`config.mk`:
```
export PLATFORM = asap7
export DESIGN_NAME = boot_loader
export DESIGN_NICKNAME = d
export VERILOG_FILES = /design/src/rtl/boot_loader_pkg.sv /design/src/rtl/boot_word_assembler.sv /design/src/rtl/boot_loader.sv
export SDC_FILE = /design/constraint.sdc
export NUM_CORES = 1
export LEC_CHECK = 0
export BUFFER_PORTS_ARGS = -buffer_cell BUFx2_ASAP7_75t_R
export CAP_MARGIN = 40
export CORE_AREA = 1 1 21.8 22
export CORNER = BC
export DETAILED_ROUTE_END_ITERATION = 16
export DIE_AREA = 0 0 22.8 23
export PLACE_DENSITY = 0.47
export SYNTH_ARGS = -nofsm -noshare
export SYNTH_HDL_FRONTEND = slang
export SYNTH_SLANG_ARGS = --single-unit
```
`constraint.sdc`:
```
# times in ps, capacitances in fF
create_clock -name clk -period 390 [get_ports clk]
set_clock_uncertainty 10 [all_clocks]
set_input_delay 39 -clock clk [delete_from_list [all_inputs] [get_ports clk]]
set_output_delay 39 -clock clk [all_outputs]
set_load 3 [all_outputs]
```
`src/rtl/boot_loader_pkg.sv`:
```
// Shared types and constants for the byte-stream program loader.
package boot_loader_pkg;

  typedef enum logic [2:0] {
    IDLE,
    HDR,
    LOAD,
    CSUM,
    DONE,
    ERROR
  } boot_state_t;

  // Word-count header length in bytes (little-endian 32-bit count).
  localparam int BOOT_HDR_BYTES = 4;

endpackage

```
`src/rtl/boot_word_assembler.sv`:
```
// Packs a byte stream little-endian into 32-bit words; pulses word_valid the
// cycle after the 4th byte of each word is presented.
module boot_word_assembler (
  input  logic        clk,
  input  logic        rst,
  input  logic        clear,
  input  logic        byte_valid,
  input  logic [7:0]  byte_data,
  output logic [1:0]  lane,
  output logic        word_valid,
  output logic [31:0] word_data
);

  logic [1:0]  lane_q, lane_d;
  logic [23:0] buf_q, buf_d;
  logic        word_valid_q, word_valid_d;
  logic [31:0] word_data_q, word_data_d;

  // Shift bytes into the top of the buffer so b0 ends up in the low byte.
  always_comb begin
    lane_d       = lane_q;
    buf_d        = buf_q;
    word_valid_d = 1'b0;
    word_data_d  = word_data_q;
    if (clear) begin
      lane_d = 2'd0;
      buf_d  = '0;
    end else if (byte_valid) begin
      lane_d = lane_q + 2'd1;
      if (lane_q == 2'd3) begin
        word_valid_d = 1'b1;
        word_data_d  = {byte_data, buf_q};
      end else begin
        buf_d = {byte_data, buf_q[23:8]};
      end
    end
  end

  // State registers; word data holds its last value between pulses.
  always_ff @(posedge clk or posedge rst) begin
    if (rst) begin
      lane_q       <= 2'd0;
      buf_q        <= '0;
      word_valid_q <= 1'b0;
      word_data_q  <= '0;
    end else begin
      lane_q       <= lane_d;
      buf_q        <= buf_d;
      word_valid_q <= word_valid_d;
      word_data_q  <= word_data_d;
    end
  end

  assign lane       = lane_q;
  assign word_valid = word_valid_q;
  assign word_data  = word_data_q;

endmodule

```
`src/rtl/boot_loader.sv`:
```
// Framed program loader: header word count, LE payload words written to the
// instruction memory, XOR checksum byte. Holds the cpu in reset until verified.
module boot_loader
  import boot_loader_pkg::*;
#(
  parameter int DEPTH      = 10000,
  parameter int ADDR_WIDTH = $clog2(DEPTH),
  parameter int BASE_ADDR  = 0
) (
  input  logic                  clk,
  input  logic                  rst,
  input  logic [7:0]            s_byte_tdata,
  input  logic                  s_byte_tvalid,
  output logic                  s_byte_tready,
  output logic                  imem_we,
  output logic [ADDR_WIDTH-1:0] imem_addr,
  output logic [31:0]           imem_wdata,
  output logic                  cpu_rst,
  output logic                  done,
  output logic                  error
);

  // Word count/index need one extra bit so N == DEPTH is representable.
  localparam int                  CW      = ADDR_WIDTH + 1;
  localparam logic [31:0]         DEPTH_W = 32'(DEPTH);
  localparam logic [ADDR_WIDTH-1:0] BASE_A = ADDR_WIDTH'(BASE_ADDR);

  boot_state_t           state_q, state_d;
  logic [1:0]            hdr_cnt_q, hdr_cnt_d;
  logic [23:0]           hdr_q, hdr_d;
  logic [CW-1:0]         n_q, n_d;
  logic [CW-1:0]         word_cnt_q, word_cnt_d;
  logic [7:0]            csum_q, csum_d;
  logic [ADDR_WIDTH-1:0] imem_addr_q, imem_addr_d;
  logic                  done_q, done_d;
  logic                  error_q, error_d;
  logic                  cpu_rst_q, cpu_rst_d;

  logic        acc;
  logic [31:0] hdr_full;
  logic [1:0]  lane;
  logic        asm_valid;

  assign s_byte_tready = (state_q == HDR) || (state_q == LOAD) || (state_q == CSUM);
  assign acc           = s_byte_tvalid && s_byte_tready;
  // Full 32-bit count as it stands once the current (4th) header byte lands.
  assign hdr_full      = {s_byte_tdata, hdr_q};

  boot_word_assembler u_asm (
    .clk        (clk),
    .rst        (rst),
    .clear      (state_q != LOAD),
    .byte_valid (acc && (state_q == LOAD)),
    .byte_data  (s_byte_tdata),
    .lane       (lane),
    .word_valid (asm_valid),
    .word_data  (imem_wdata)
  );

  // Next-state, counters, checksum and registered status outputs.
  always_comb begin
    state_d     = state_q;
    hdr_cnt_d   = hdr_cnt_q;
    hdr_d       = hdr_q;
    n_d         = n_q;
    word_cnt_d  = word_cnt_q;
    csum_d      = csum_q;
    imem_addr_d = imem_addr_q;
    case (state_q)
      IDLE: state_d = HDR;
      HDR: if (acc) begin
        hdr_d     = {s_byte_tdata, hdr_q[23:8]};
        hdr_cnt_d = hdr_cnt_q + 2'd1;
        if (hdr_cnt_q == 2'(BOOT_HDR_BYTES - 1)) begin
          // Range-check the full 32-bit count before narrowing it.
          if (hdr_full == 32'd0 || hdr_full > DEPTH_W) begin
            state_d = ERROR;
          end else begin
            n_d     = hdr_full[CW-1:0];
            state_d = LOAD;
          end
        end
      end
      LOAD: if (acc) begin
        csum_d = csum_q ^ s_byte_tdata;
        if (lane == 2'd3) begin
          imem_addr_d = BASE_A + word_cnt_q[ADDR_WIDTH-1:0];
          word_cnt_d  = word_cnt_q + CW'(1);
          if (word_cnt_q == n_q - CW'(1)) state_d = CSUM;
        end
      end
      CSUM: if (acc) begin
        state_d = (s_byte_tdata == csum_q) ? DONE : ERROR;
      end
      default: state_d = state_q;
    endcase
    done_d    = (state_q == DONE);
    error_d   = (state_q == ERROR);
    cpu_rst_d = (state_q != DONE);
  end

  // State register; rst aborts any load in progress.
  always_ff @(posedge clk or posedge rst) begin
    if (rst) begin
      state_q     <= IDLE;
      hdr_cnt_q   <= 2'd0;
      hdr_q       <= '0;
      n_q         <= '0;
      word_cnt_q  <= '0;
      csum_q      <= 8'd0;
      imem_addr_q <= '0;
      done_q      <= 1'b0;
      error_q     <= 1'b0;
      cpu_rst_q   <= 1'b1;
    end else begin
      state_q     <= state_d;
      hdr_cnt_q   <= hdr_cnt_d;
      hdr_q       <= hdr_d;
      n_q         <= n_d;
      word_cnt_q  <= word_cnt_d;
      csum_q      <= csum_d;
      imem_addr_q <= imem_addr_d;
      done_q      <= done_d;
      error_q     <= error_d;
      cpu_rst_q   <= cpu_rst_d;
    end
  end

  assign imem_we   = asm_valid;
  assign imem_addr = imem_addr_q;
  assign done      = done_q;
  assign error     = error_q;
  assign cpu_rst   = cpu_rst_q;

endmodule

```
After elaboration in Yosys (flattened, before gate mapping)
Index checks and enable logic that the tools add are counted.
{"block": "op_classes", "addsub": 4, "multipliers": 0, "div": 0, "magnitude_cmp": 1, "eq_ne": 18, "shift": 0, "mux": 17, "bitwise": 3, "n_reduce_logical": 16}
{"op": "$mux 24", "count": 3}
{"op": "$gt 32x14->1 const B", "count": 1}
{"op": "$logic_not 32->1", "count": 1}
{"op": "$mux 3", "count": 7}
{"op": "$add 15x1->15 const B", "count": 1}
{"op": "$eq 15x15->1", "count": 1}
{"op": "$sub 15x1->15 const B", "count": 1}
{"op": "$pmux 3 s4", "count": 1}
{"op": "$eq 8x8->1", "count": 1}
{"op": "$ne 2x1->1 const B", "count": 4}
{"op": "$xor 8x8->8", "count": 1}
{"op": "$reduce_and 7->1", "count": 1}
{"op": "$eq 3x2->1 const B", "count": 2}
{"op": "$eq 3x3->1 const B", "count": 2}
{"op": "$ne 2x2->1 const B", "count": 3}
{"op": "$reduce_and 2->1", "count": 3}
{"op": "$reduce_and 3->1", "count": 2}
{"op": "$add 2x1->2 const B", "count": 2}
{"op": "$eq 2x2->1 const B", "count": 2}
{"op": "$mux 1", "count": 4}
{"op": "$mux 2", "count": 2}
{"op": "$reduce_and 4->1", "count": 1}
{"op": "$reduce_bool 4->1", "count": 1}
{"op": "$eq 3x1->1 const B", "count": 1}
{"op": "other kinds (7)", "count": 11}
{"block": "totals", "regBits": 143, "latch_bits": 0, "ram_bits": 0, "rom_bits": 0, "out_inout_bits": 51, "memories": 0}

Depth between registers and ports, before layout
Gate-level depths: netlist of the first run.
{"block": "logic_depth", "word_depth": 7, "depth_mapped": 9}

Cells and area by module
Synthesis of the first run repeated with hierarchy kept, for this count alone.
{"block": "unflattened", "cells_unflattened": 688, "area_unflattened_um2": 106.157}
{"mod": "boot_loader", "instances": 1, "cells_each": 414, "area_per_inst_um2": 65.085}
{"mod": "boot_word_assembler", "instances": 1, "cells_each": 274, "area_per_inst_um2": 41.072}

Worst setup path after synthesis of the first run
No wires, ideal clock.
{"block": "synth_path", "kind": "register -> register", "from": "register state_q[0]", "to": "register word_cnt_q[14]", "setup_time_ps": 14.7, "arrival_time_ps": 226.1, "setup_slack_ps": 139.2, "stages_incl_launch_ff": 7, "path_buffers": 0, "path_cell_list": "DFFASRHQNx1 -> INVx2 -> OR4x1 -> OR5x1 -> OR5x1 -> OR4x1 -> XOR2x2"}
{"block": "synth_between", "elab_chain_cells": 5, "word_cells_on_any_way": 7, "cone_classes": "3 x eq/ne; 4 x reduce/logical"}
{"item": "from (decl)", "line": "boot_loader.sv:28", "rtl": "boot_state_t state_q, state_d;"}
{"item": "from (signal assigned)", "line": "boot_loader.sv:116", "rtl": "state_q <= state_d;"}
{"item": "$eq 3x1->1 / $eq 3x2->1 (equally long branches)", "line": "boot_loader.sv:44, boot_loader.sv:69"}
{"item": "$logic_or 1x1->1 (2 in series)", "line": "boot_loader.sv:44", "rtl": "assign s_byte_tready = (state_q == HDR) || (state_q == LOAD) || (state_q == CSUM);"}
{"item": "$logic_and 1x1->1", "line": "boot_loader.sv:45", "rtl": "assign acc = s_byte_tvalid && s_byte_tready;"}
{"item": "$reduce_and 3->1 (no source line) *"}
{"item": "to (signal assigned)", "line": "boot_loader.sv:120", "rtl": "word_cnt_q <= word_cnt_d;"}
{"item": "to (decl)", "line": "boot_loader.sv:32", "rtl": "logic [CW-1:0] word_cnt_q, word_cnt_d;"}
Every way passes the cells marked *; elsewhere a longest branch is shown, timed or not.
A chain may end at the register's enable or synchronous reset.

Worst setup path after layout of the first run
{"block": "layout_path", "from": "register state_q[1]", "to": "register u_asm.word_data_q[22], in the netlist u_asm.word_data[22]"}
{"block": "layout_between", "elab_chain_cells": 6, "word_cells_on_any_way": 10, "cone_classes": "4 x eq/ne; 1 x bitwise; 5 x reduce/logical"}
{"item": "$eq 3x1->1 / $eq 3x2->1 (equally long branches)", "line": "boot_loader.sv:44, boot_loader.sv:53"}
{"item": "$logic_or 1x1->1 (2 in series)", "line": "boot_loader.sv:44"}
{"item": "$logic_and 1x1->1", "line": "boot_loader.sv:45"}
{"item": "$logic_and 1x1->1", "line": "boot_loader.sv:53", "rtl": ".byte_valid (acc && (state_q == LOAD)),"}
{"item": "$reduce_and 3->1 (no source line) *"}
{"item": "to (signal assigned)", "line": "boot_word_assembler.sv:50", "rtl": "word_data_q <= word_data_d;"}
{"item": "to (decl)", "line": "boot_word_assembler.sv:17", "rtl": "logic [31:0] word_data_q, word_data_d;"}
Marked as above.

==> results.py, run 1 <==
metrics = {
    "detailed_routing": {
        "antenna_left": 0,
        "drcViolationCount": 0,
        "vias": 6400,
        "drt_iter0_drc": 91,
        "wire_per_inst_um": 2.01,
        "wl_m3_um": 947,
        "vias_per_cell": 6.30,
        "wl_m2_um": 935,
        "m4_length_um": 120,
        "drt-pass1-iter-count": 4,
        "drt_wl_total_um": 2040,
    },
    "clock_tree": {
        "cts.repair.resized": 0,
        "cts_buffer_depth": 2,
        "cts_setup_buffers": 0,
        "cts_htree_levels": 4,
        "cts_root_buffer": "BUFx4",
        "clk_pin_slew_worst_paths_ps": 12,
        "clock-sinks": 143,
        "cts_tree": "built",
        "clk-insertion-delay-late_ps": 64,
        "numCtsBuffers": 17,
        "hold_buffers": 14,
    },
    "worst_setup_path": {
        "cp_data_arrival_time_ps": 336,
        "cpPeakStageDelay_ps": 60,
        "critPathCaptureType": "register",
        "crit_required_ps": 428,
        "cp_slowest_cell": "DFFASRHQNx1",
        "crit_path_start_kind": "register",
        "path_cells": "INVx2 > AND3x1 > AND2x2 > NAND2x1 > INVx2 > BUFx3 > OA21x2",
        "cp_max_fo": 23,
        "crit_type": "register to register",
        "crit_path_frequent_cell": "INVx2",
    },
    "floorplanning": {
        "die_y_um": 23,
        "dieArea_um2": 524,
        "die_w_um": 22.8,
        "initial_core_util_pct": 23.8,
        "ios": 62,
        "core_area_um2": 431,
        "fp-row-count": 77,
    },
    "sta": {
        "fmax_ghz": 3.35,
        "rsz0062_at_grt": "no",
        "slew_headroom_pct": 54.1,
        "tightest_slew_ps": 147,
        "hold_viol_final": 2,
        "whs_ps": -0.0857,
        "setup_viol": 0,
        "fin_crit_sh_pct": 76.5,
        "fin_crit_ps": 298,
        "finalSetupTns_ps": 0,
        "slew_viol_final": 0,
    },
    "placement": {
        "dp_hpwl_um": 1460,
        "gp_congestion": 0.553,
        "numPortBuffers": 61,
    },
    "grt": {
        "grtUsagem2_pct": 12.3,
        "grt_max_degree": 43,
        "grt_pass1_wl_um": 3240,
        "grt_use_m3_pct": 9.00,
        "busiest_layer": "M2",
        "grtUsageTotal_pct": 4.84,
        "globalRouteOverflowTotal": 0,
        "grtUsagem4_pct": 1.49,
        "grt_pass1_vias": 5830,
    },
    "synth": {
        "yosysUniqueCellTypes": 36,
        "synth_top_cell_by_area": "DFFASRHQNx1",
        "syn-cell-area_um2": 103,
        "avgSynthCellArea_um2": 0.160,
        "synth_cells": 642,
        "synth.top_cells.by_area": "DFFASRHQNx1 (53%), OA21x2 (6.1%), XNOR2x2 (5.8%), NAND2x1 (4.3%), AND2x2 (4.2%)",
        "ys_warn_count": 1,
        "ys_seq_area_share_pct": 52.8,
        "synth-seq-cells": 143,
        "synth_top_area_share_pct": 52.8,
    },
    "finish": {
        "syn2layout_area_growth_pct": 19.1,
        "diodes": 0,
        "layout_common_cells": "DFFASRHQNx1 (143), TIEHIx1 (143), BUFx2 (78)",
        "final_layout_size_suffix_gt1_share_pct": 33.6,
        "fill_cells": 1917,
        "nNetsFinal": 863,
    },
    "min_path": {
        "hold_path.class": "input pin to async pin",
    },
    "power_and_ir_drop": {
        "power_leakage_nw": 63.9,
        "ir_drop_mv": 3.14,
        "p_per_area_mw_per_mm2": 12800,
    },
    "status": {
        "status": "finished with violations",
        "violations": "negative hold slack",
    },
    "flow_run": {
        "drv_cap": 0,
    },
}
[Yosys cell counts (all sizes together)]
library cell	count
OA33	1
AOI211	1
INV	74
AND5	8
XNOR2	38
NOR3	1
OAI22	17
OAI21	6
AO21	14
DFFASRHQN	143
AOI221	1
AO221	1
NAND2	51
AND2	49
OR4	12
OA21	61
BUF	35
TIEHI	1
NOR2	16
AO22	1
AND4	19
OR5	6
XOR2	13
NAND3	3
AND3	9
OR3	23
AOI21	29
OA211	4
OR2	5
[through the flow]
stage / std cells / util (%) / area, µm² / setup WS [ps] / power (mW)
after floorplan: 784 / - / 109 / 139 / 0.979
after global placement: 970 / 26.9 / 116 / 99.1 / 1.03
after detailed placement: 971 / 27.0 / 116 / 95.7 / 1.03
after CTS: 1014 / 28.4 / 122 / 94.0 / 1.59
after global routing: 1016 / 28.4 / 122 / 80.1 / 1.63
final: 1016 / 28.4 / 122 / 91.5 / 1.57
[power by group]
part | internal [mW] | total [mW] | switching, mW
Clock | 0.325 | 0.554 | 0.228
Combinational | 0.190 | 0.364 | 0.174
Sequential | 0.537 | 0.654 | 0.118
Total | 1.05 | 1.57 | 0.520
[worst paths after layout]
path                                        to  depth (start not counted)  slack (ps)             from
setup / recovery           u_asm.word_data[22]                          7          92       state_q[1]
hold / removal                    imem_addr[3]                          4       -0.09              rst
max in group asynchronous  u_asm.word_data[25]                          6         259              rst
hold reg to reg                 u_asm.buf_q[5]                          1          30   u_asm.buf_q[5]
min in group clk               u_asm.buf_q[22]                          3           2  s_byte_tdata[6]
setup reg to reg           u_asm.word_data[22]                          7          92       state_q[1]
[flip-flops by register name, summed over array words and instances (netlist names)]
signal and count:
u_asm.buf_q 24, error 1, cpu_rst 1, n_q 15, u_asm.word_valid 1, state_q 3
imem_addr 14, done 1, csum_q 8, word_cnt_q 15, u_asm.lane 2, u_asm.word_data 32
hdr_cnt_q 2, hdr_q 24
[final cells by class]
cell class / count / area [µm²] / area share, %
clock buffers: 22 / 4.37 / 3.57
clock inverters: 7 / 0.627 / 0.512
inverters: 74 / 3.37 / 2.75
multi-input cells: 389 / 42.5 / 34.7
flip-flops and latches: 143 / 54.2 / 44.3
well taps: 154 / 4.49 / 3.67
tie cells: 143 / 6.25 / 5.11
repair buffers: 84 / 6.63 / 5.42
[worst max-delay path: cells and delay by family, from the launching register on]
| kind | cells | cell delay, ps |
|---|---|---|
| AOI/OAI and AO/OA | 1 | 24 |
| and+or+nand+nor | 3 | 80 |
| buffers and inverters | 3 | 91 |
| DFF | 1 | 60 |
[layer usage]
metal,part of all wire [%],vias to the layer above
M1,-,2407
M2,46,3693
M3,46,258
M4,5.9,42
M5,1.7,0
M6,0,0
M7,0,-
[logic make-up (layout without fill, tap and decap cells)]
group / Yosys count / in the layout / share of synthesized area, %
buf+inv: 109 / 187 / 5.87
xor+xnor: 51 / 51 / 7.97
simple gates: 202 / 202 / 18.5
flops: 143 / 143 / 52.8
other cells: 1 / 143 / 0.0426
compound gates: 136 / 136 / 14.9
(Power assumes the default switching activity.)
==> run 2, diff against run 1 <==
==> constraint.sdc (replaced) <==
# times in ps, capacitances in fF
create_clock -name clk -period 270 [get_ports clk]
set_clock_uncertainty 10 [all_clocks]
set_input_delay 27 -clock clk [delete_from_list [all_inputs] [get_ports clk]]
set_output_delay 27 -clock clk [all_outputs]
set_load 3 [all_outputs]
==> results.py, run 2 (synthesis gave the netlist of run 1 again) <==
metrics = {
    "worst_setup_path": {
        "crit_type": "register to register",
        "cp_num_cells": 6,
        "rr_startpoint": "state_q[0]",
        "crit_path_frequent_cell": "OR4x1",
        "cpPeakStageDelay_ps": 45,
        "path_delay_family": "simple AND/OR/NAND/NOR gates",
        "cp_max_fo": 14,
        "r2r-end": "word_cnt_q[11]",
        "r2r_slack_ps": 22,
        "critPathCaptureType": "register",
        "critPathBufInv": 2,
        "cp_data_arrival_time_ps": 287,
        "crit_required_ps": 309,
        "cp_slowest_cell": "DFFASRHQNx1",
        "path_cells": "INVx2 > OR4x1 > BUFx3 > OR4x1 > OR5x1 > XOR2x2",
        "reg2regPathDepth": 6,
        "crit_path_start_kind": "register",
    },
    "clock_tree": {
        "cts_htree_levels": 4,
        "cts_root_buffer": "BUFx4",
        "hold_buffers": 27,
        "clock-sinks": 143,
        "cts.repair.resized": 0,
        "numCtsBuffers": 17,
        "clk-insertion-delay-late_ps": 65,
        "cts_buffer_depth": 2,
        "cts_setup_buffers": 0,
        "cts_tree": "built",
        "clk_pin_slew_worst_paths_ps": 12,
    },
    "detailed_routing": {
        "wl_m3_um": 1000,
        "drt_wl_total_um": 2090,
        "topRoutingLayerUsed": "M5",
        "drt-pass1-iter-count": 4,
        "wl_m2_um": 951,
        "vias": 6536,
        "wire_per_inst_um": 2.00,
        "antenna_left": 0,
        "drt_iter0_drc": 128,
        "vias_per_cell": 6.25,
        "m4_length_um": 104,
        "drcViolationCount": 0,
    },
    "floorplanning": {
        "die_w_um": 22.8,
        "core_area_um2": 431,
        "die_y_um": 23,
        "dieArea_um2": 524,
        "ios": 62,
        "fp-row-count": 77,
        "initial_core_util_pct": 23.8,
    },
    "min_path": {
        "hold_path.class": "input pin to register",
        "hold_path_depth": 4,
        "holdCritStartpoint": "s_byte_tvalid",
        "whs_endpoint": "u_asm.lane[1]",
    },
    "finish": {
        "diodes": 0,
        "finalInstanceArea_um2": 125,
        "register_area_um2": 54.2,
        "utilization_pct": 28.9,
        "largest_register_ffs": 32,
        "nNetsFinal": 891,
        "multi_input_area_um2": 42.5,
        "fill_cells": 1979,
        "final_layout_size_suffix_gt1_share_pct": 35.9,
        "layout_common_cells": "DFFASRHQNx1 (143), TIEHIx1 (143), BUFx2 (90)",
        "syn2layout_area_growth_pct": 21.2,
    },
    "sta": {
        "hold_viol_final": 0,
        "fin_crit_sh_pct": 92.0,
        "fmax_ghz": 4.03,
        "slew_viol_final": 0,
        "setup_viol": 0,
        "finalSetupTns_ps": 0,
        "fin_crit_ps": 248,
        "slew_headroom_pct": 54.2,
        "rsz0062_at_grt": "no",
        "fin_ws_ps": 21.7,
        "tightest_slew_ps": 147,
    },
    "placement": {
        "placed_area_um2": 117,
        "dpl_worst_slack_ps": 22.2,
        "dp_hpwl_um": 1500,
        "numPortBuffers": 61,
        "gp_congestion": 0.519,
    },
    "flow_run": {
        "drv_cap": 0,
    },
    "grt": {
        "globalRouteOverflowTotal": 0,
        "grt_max_degree": 73,
        "grtUsageTotal_pct": 4.96,
        "grt_pass1_vias": 5976,
        "grt_pass1_wl_um": 3320,
    },
    "power_and_ir_drop": {
        "p_comb_share_pct": 25.5,
        "clkPwrFrac_pct": 33.6,
        "power_leakage_nw": 65.7,
        "p_int_mw": 1.50,
        "p_per_area_mw_per_mm2": 18300,
        "switching_share_pct": 34.1,
        "ir_drop_mv": 5.52,
        "netSwitchingPower_uw": 776,
        "seq_power_share_pct": 40.9,
    },
    "status": {
        "status": "finished, final reports clean",
    },
}
## run 2: power groups by stage
| stage | logic (mW) | clock network, mW | registers [mW] |
|---|---|---|---|
| finish | 0.580 | 0.765 | 0.929 |
| global route | 0.610 | 0.806 | 0.941 |
| CTS | 0.583 | 0.780 | 0.932 |
| detailed placement | 0.571 | 0 | 0.946 |
| global placement | 0.569 | 0 | 0.945 |
| floorplan | 0.496 | 0 | 0.919 |
## run 2: worst max path at each step
stage                        startpoint        endpoint  slack, ps
after CTS                    state_q[0]  word_cnt_q[11]         21
after global placement    s_byte_tvalid  word_cnt_q[11]         24
after detailed placement  s_byte_tvalid  word_cnt_q[12]         22
after global routing         state_q[2]   imem_addr[12]         15
after floorplan              state_q[0]  word_cnt_q[14]         19
final                        state_q[0]  word_cnt_q[11]         22
## run 2: per-layer routing
| layer | vias up | global-route usage [%] |
|---|---|---|
| M6 | 0 | 0 |
| M5 | 0 | 0.977 |
| M3 | 227 | 9.46 |
| M4 | 46 | 1.54 |
| M7 | - | 0 |
| M2 | 3800 | 12.3 |
| M1 | 2463 | - |
## run 2: tightest hold or removal path: cells and delay by family
| family | cells | cell delay, ps |
|---|---|---|
| buffers and inverters | 3 | 36 |
| AOI/OAI and AO/OA | 1 | 23 |
## run 2: final cells by class
cell class / count / area share [%]
Timing Repair Buffer: 112 / 7.01
Tap cell: 154 / 3.60
Clock buffer: 20 / 3.09
Sequential cell: 143 / 43.5
Multi-Input combinational cell: 389 / 34.1
Clock inverter: 11 / 0.960
Inverter: 74 / 2.70
Tie cell: 143 / 5.02
## run 2: through the flow
step / std cells / hold slack, ps / total power, mW
after global placement: 987 / 26.7 / 1.51
after global routing: 1046 / 0.765 / 2.36
final: 1046 / 2.89 / 2.27
after floorplan: 784 / 18.9 / 1.41
after detailed placement: 987 / 26.5 / 1.52
after CTS: 1045 / 0.0619 / 2.29
==> run 3, diff against run 2 <==
--- a/config.mk
+++ b/config.mk
@@ -7,11 +7,13 @@
 export LEC_CHECK = 0
 export BUFFER_PORTS_ARGS = -buffer_cell BUFx2_ASAP7_75t_R
 export CAP_MARGIN = 40
-export CORE_AREA = 1 1 21.8 22
+export CORE_AREA = 1 1 22.2 22.4
 export CORNER = BC
 export DETAILED_ROUTE_END_ITERATION = 16
-export DIE_AREA = 0 0 22.8 23
+export DIE_AREA = 0 0 23.2 23.4
 export PLACE_DENSITY = 0.47
 export SYNTH_ARGS = -nofsm -noshare
 export SYNTH_HDL_FRONTEND = slang
+export SYNTH_HIERARCHICAL = 1
+export SYNTH_MINIMUM_KEEP_SIZE = 0
 export SYNTH_SLANG_ARGS = --single-unit
==> results.py, run 3 <==
metrics = {
    "worst_setup_path": {
        "crit_path_frequent_cell": "OR5x1",
        "cp_max_fo": 4,
        "critPathCaptureType": "register",
        "path_cells": "OR3x1 > OR5x1 > OR5x1 > OR4x1 > NOR2x1 > XNOR2x1",
        "cp_slowest_cell": "OR5x1",
        "path_delay_family": "simple AND/OR/NAND/NOR gates",
        "r2r_slack_ps": 19,
        "crit_path_start_kind": "register",
        "crit_type": "register to register",
        "crit_required_ps": 309,
        "critPathBufInv": 0,
        "cpPeakStageDelay_ps": 44,
        "cp_data_arrival_time_ps": 289,
    },
    "placement": {
        "gp_congestion": 0.532,
        "numPortBuffers": 61,
        "dpl_worst_slack_ps": 23.8,
        "placed_area_um2": 121,
        "dp_hpwl_um": 1590,
        "dp.cells": 1044,
    },
    "power_and_ir_drop": {
        "p_per_area_mw_per_mm2": 27400,
        "ir_drop_mv": 8.24,
        "power_leakage_nw": 66.0,
        "power_mw": 3.50,
    },
    "floorplanning": {
        "die_w_um": 23.2,
        "core_area_um2": 446,
        "initial_core_util_pct": 23.8,
        "die_y_um": 23.4,
        "dieArea_um2": 543,
        "ios": 62,
        "fp-row-count": 78,
    },
    "finish": {
        "finalInstanceArea_um2": 128,
        "final_layout_size_suffix_gt1_share_pct": 35.8,
        "utilization_pct": 28.7,
        "syn2layout_area_growth_pct": 20.6,
        "nNetsFinal": 940,
        "largest_register_ffs": 32,
        "diodes": 0,
        "finalNonFillerCells": 1098,
        "layout_common_cells": "DFFASRHQNx1 (143), TIEHIx1 (143), INVx1 (98)",
    },
    "sta": {
        "setup_viol": 0,
        "tightest_slew_ps": 126,
        "whs_ps": 5.52,
        "rsz0062_at_grt": "no",
        "slew_headroom_pct": 60.5,
        "fin_ws_ps": 19.4,
        "hold_viol_final": 0,
        "fmax_ghz": 3.99,
        "slew_viol_final": 0,
        "fin_crit_ps": 251,
        "fin_crit_sh_pct": 92.8,
        "finalSetupTns_ps": 0,
    },
    "grt": {
        "grt_pass1_vias": 6415,
        "grt_use_m3_pct": 9.62,
        "grt_max_degree": 40,
        "busiest_layer": "M2",
        "globalRouteOverflowTotal": 0,
        "grtUsagem2_pct": 13.0,
        "grtUsageTotal_pct": 5.24,
        "grtUsagem4_pct": 1.50,
        "grt_pass1_wl_um": 3610,
    },
    "synth": {
        "synth-seq-cells": 143,
        "synth_top_area_share_pct": 51.1,
        "ys_warn_count": 33,
        "synth_cells": 688,
        "synthArstFlopShare_pct": 100,
        "synth.top_cells.by_area": "DFFASRHQNx1 (51%), OA21x2 (6.2%), XNOR2x2 (4.8%), OR5x1 (4.2%), INVx1 (4.1%)",
        "synth_common_cells": "DFFASRHQNx1 (143), INVx1 (99), OA21x2 (65)",
        "avgSynthCellArea_um2": 0.154,
        "ys.flop_type": "DFFASRHQNx1",
        "yosysUniqueCellTypes": 36,
        "synth-xor-area-share_pct": 7.57,
        "synth_comb_area_leader": "simple AND/OR/NAND/NOR gates",
        "syn-cell-area_um2": 106,
        "synth-simple-area-share_pct": 19.1,
        "synthAdderAreaFrac_pct": 0,
        "ys_seq_area_share_pct": 51.1,
        "synth-compound-area-share_pct": 13.8,
        "synth_top_cell_by_area": "DFFASRHQNx1",
        "yosysMostFrequentCell": "DFFASRHQNx1",
    },
    "detailed_routing": {
        "antenna_left": 0,
        "drt_wl_total_um": 2290,
        "vias_per_cell": 6.45,
        "vias": 7084,
        "drt-pass1-iter-count": 4,
        "wire_per_inst_um": 2.09,
        "drt_iter0_drc": 157,
        "drcViolationCount": 0,
    },
    "clock_tree": {
        "numCtsBuffers": 17,
        "cts_tree": "built",
        "cts_root_buffer": "BUFx4",
        "clk-insertion-delay-late_ps": 65,
        "cts_buffer_depth": 2,
        "clk_pin_slew_worst_paths_ps": 12,
        "cts_setup_buffers": 0,
        "clock-sinks": 143,
        "cts_htree_levels": 4,
    },
    "min_path": {
        "hold_path.class": "input pin to async pin",
    },
    "flow_run": {
        "drv_cap": 0,
    },
    "status": {
        "status": "finished, final reports clean",
    },
}
-- run 3: worst paths after layout --
| path | from | end | cells after the start |
|---|---|---|---|
| setup / recovery | word_cnt_q[2] | word_cnt_q[14] | 6 |
| hold reg to reg | hdr_q[6] | n_q[6] | 1 |
| min in group clk | s_byte_tdata[1] | hdr_q[17] | 4 |
| max in group asynchronous | rst | u_asm/word_data[26] | 6 |
| setup reg to reg | word_cnt_q[2] | word_cnt_q[14] | 6 |
| hold / removal | rst | imem_addr[6] | 5 |
-- run 3: per-layer routing --
layer  vias up  wire [µm]
M7           -          0
M6           0          0
M5           0         67
M4          62        129
M3         261       1070
M2        4114       1020
M1        2647          -
-- run 3: report_power, final --
group          internal, mW  switching [mW]  leakage [nW]
clock                 0.468           0.347          4.74
combinational         0.708           0.689          43.9
sequential             1.14           0.153          17.4
-- run 3: layout make-up --
class                           instances  area (µm²)
Multi-Input combinational cell        394        42.9
Tap cell                              156        4.55
Tie cell                              143        6.25
Clock buffer                           22        4.32
Fill cell                            2040         318
Timing Repair Buffer                  126        9.99
Inverter                              104        4.72
Clock inverter                         10        1.08
Sequential cell                       143        54.2
-- run 3: worst min-delay path, stage by stage --
cell,delay [ps]
BUFx2,10
BUFx2,12
BUFx2,12
BUFx2,14
INVx2,28
-- run 3: cells by family (layout without fill, tap and decap cells) --
| family | after synthesis | after routing |
|---|---|---|
| flip-flops | 143 | 143 |
| buffers and inverters | 149 | 262 |
| AND/OR/NAND/NOR | 212 | 212 |
| AO/OA/AOI/OAI | 132 | 132 |
| other | 2 | 143 |
| XOR/XNOR | 50 | 50 |
-- run 3: timing repair --
action / CTS / global route
endpoints found under the setup margin: 0 / 0
endpoints found under the hold margin: 72 / 1
gates resized for setup: 0 / 0
hold buffers: 21 / 1
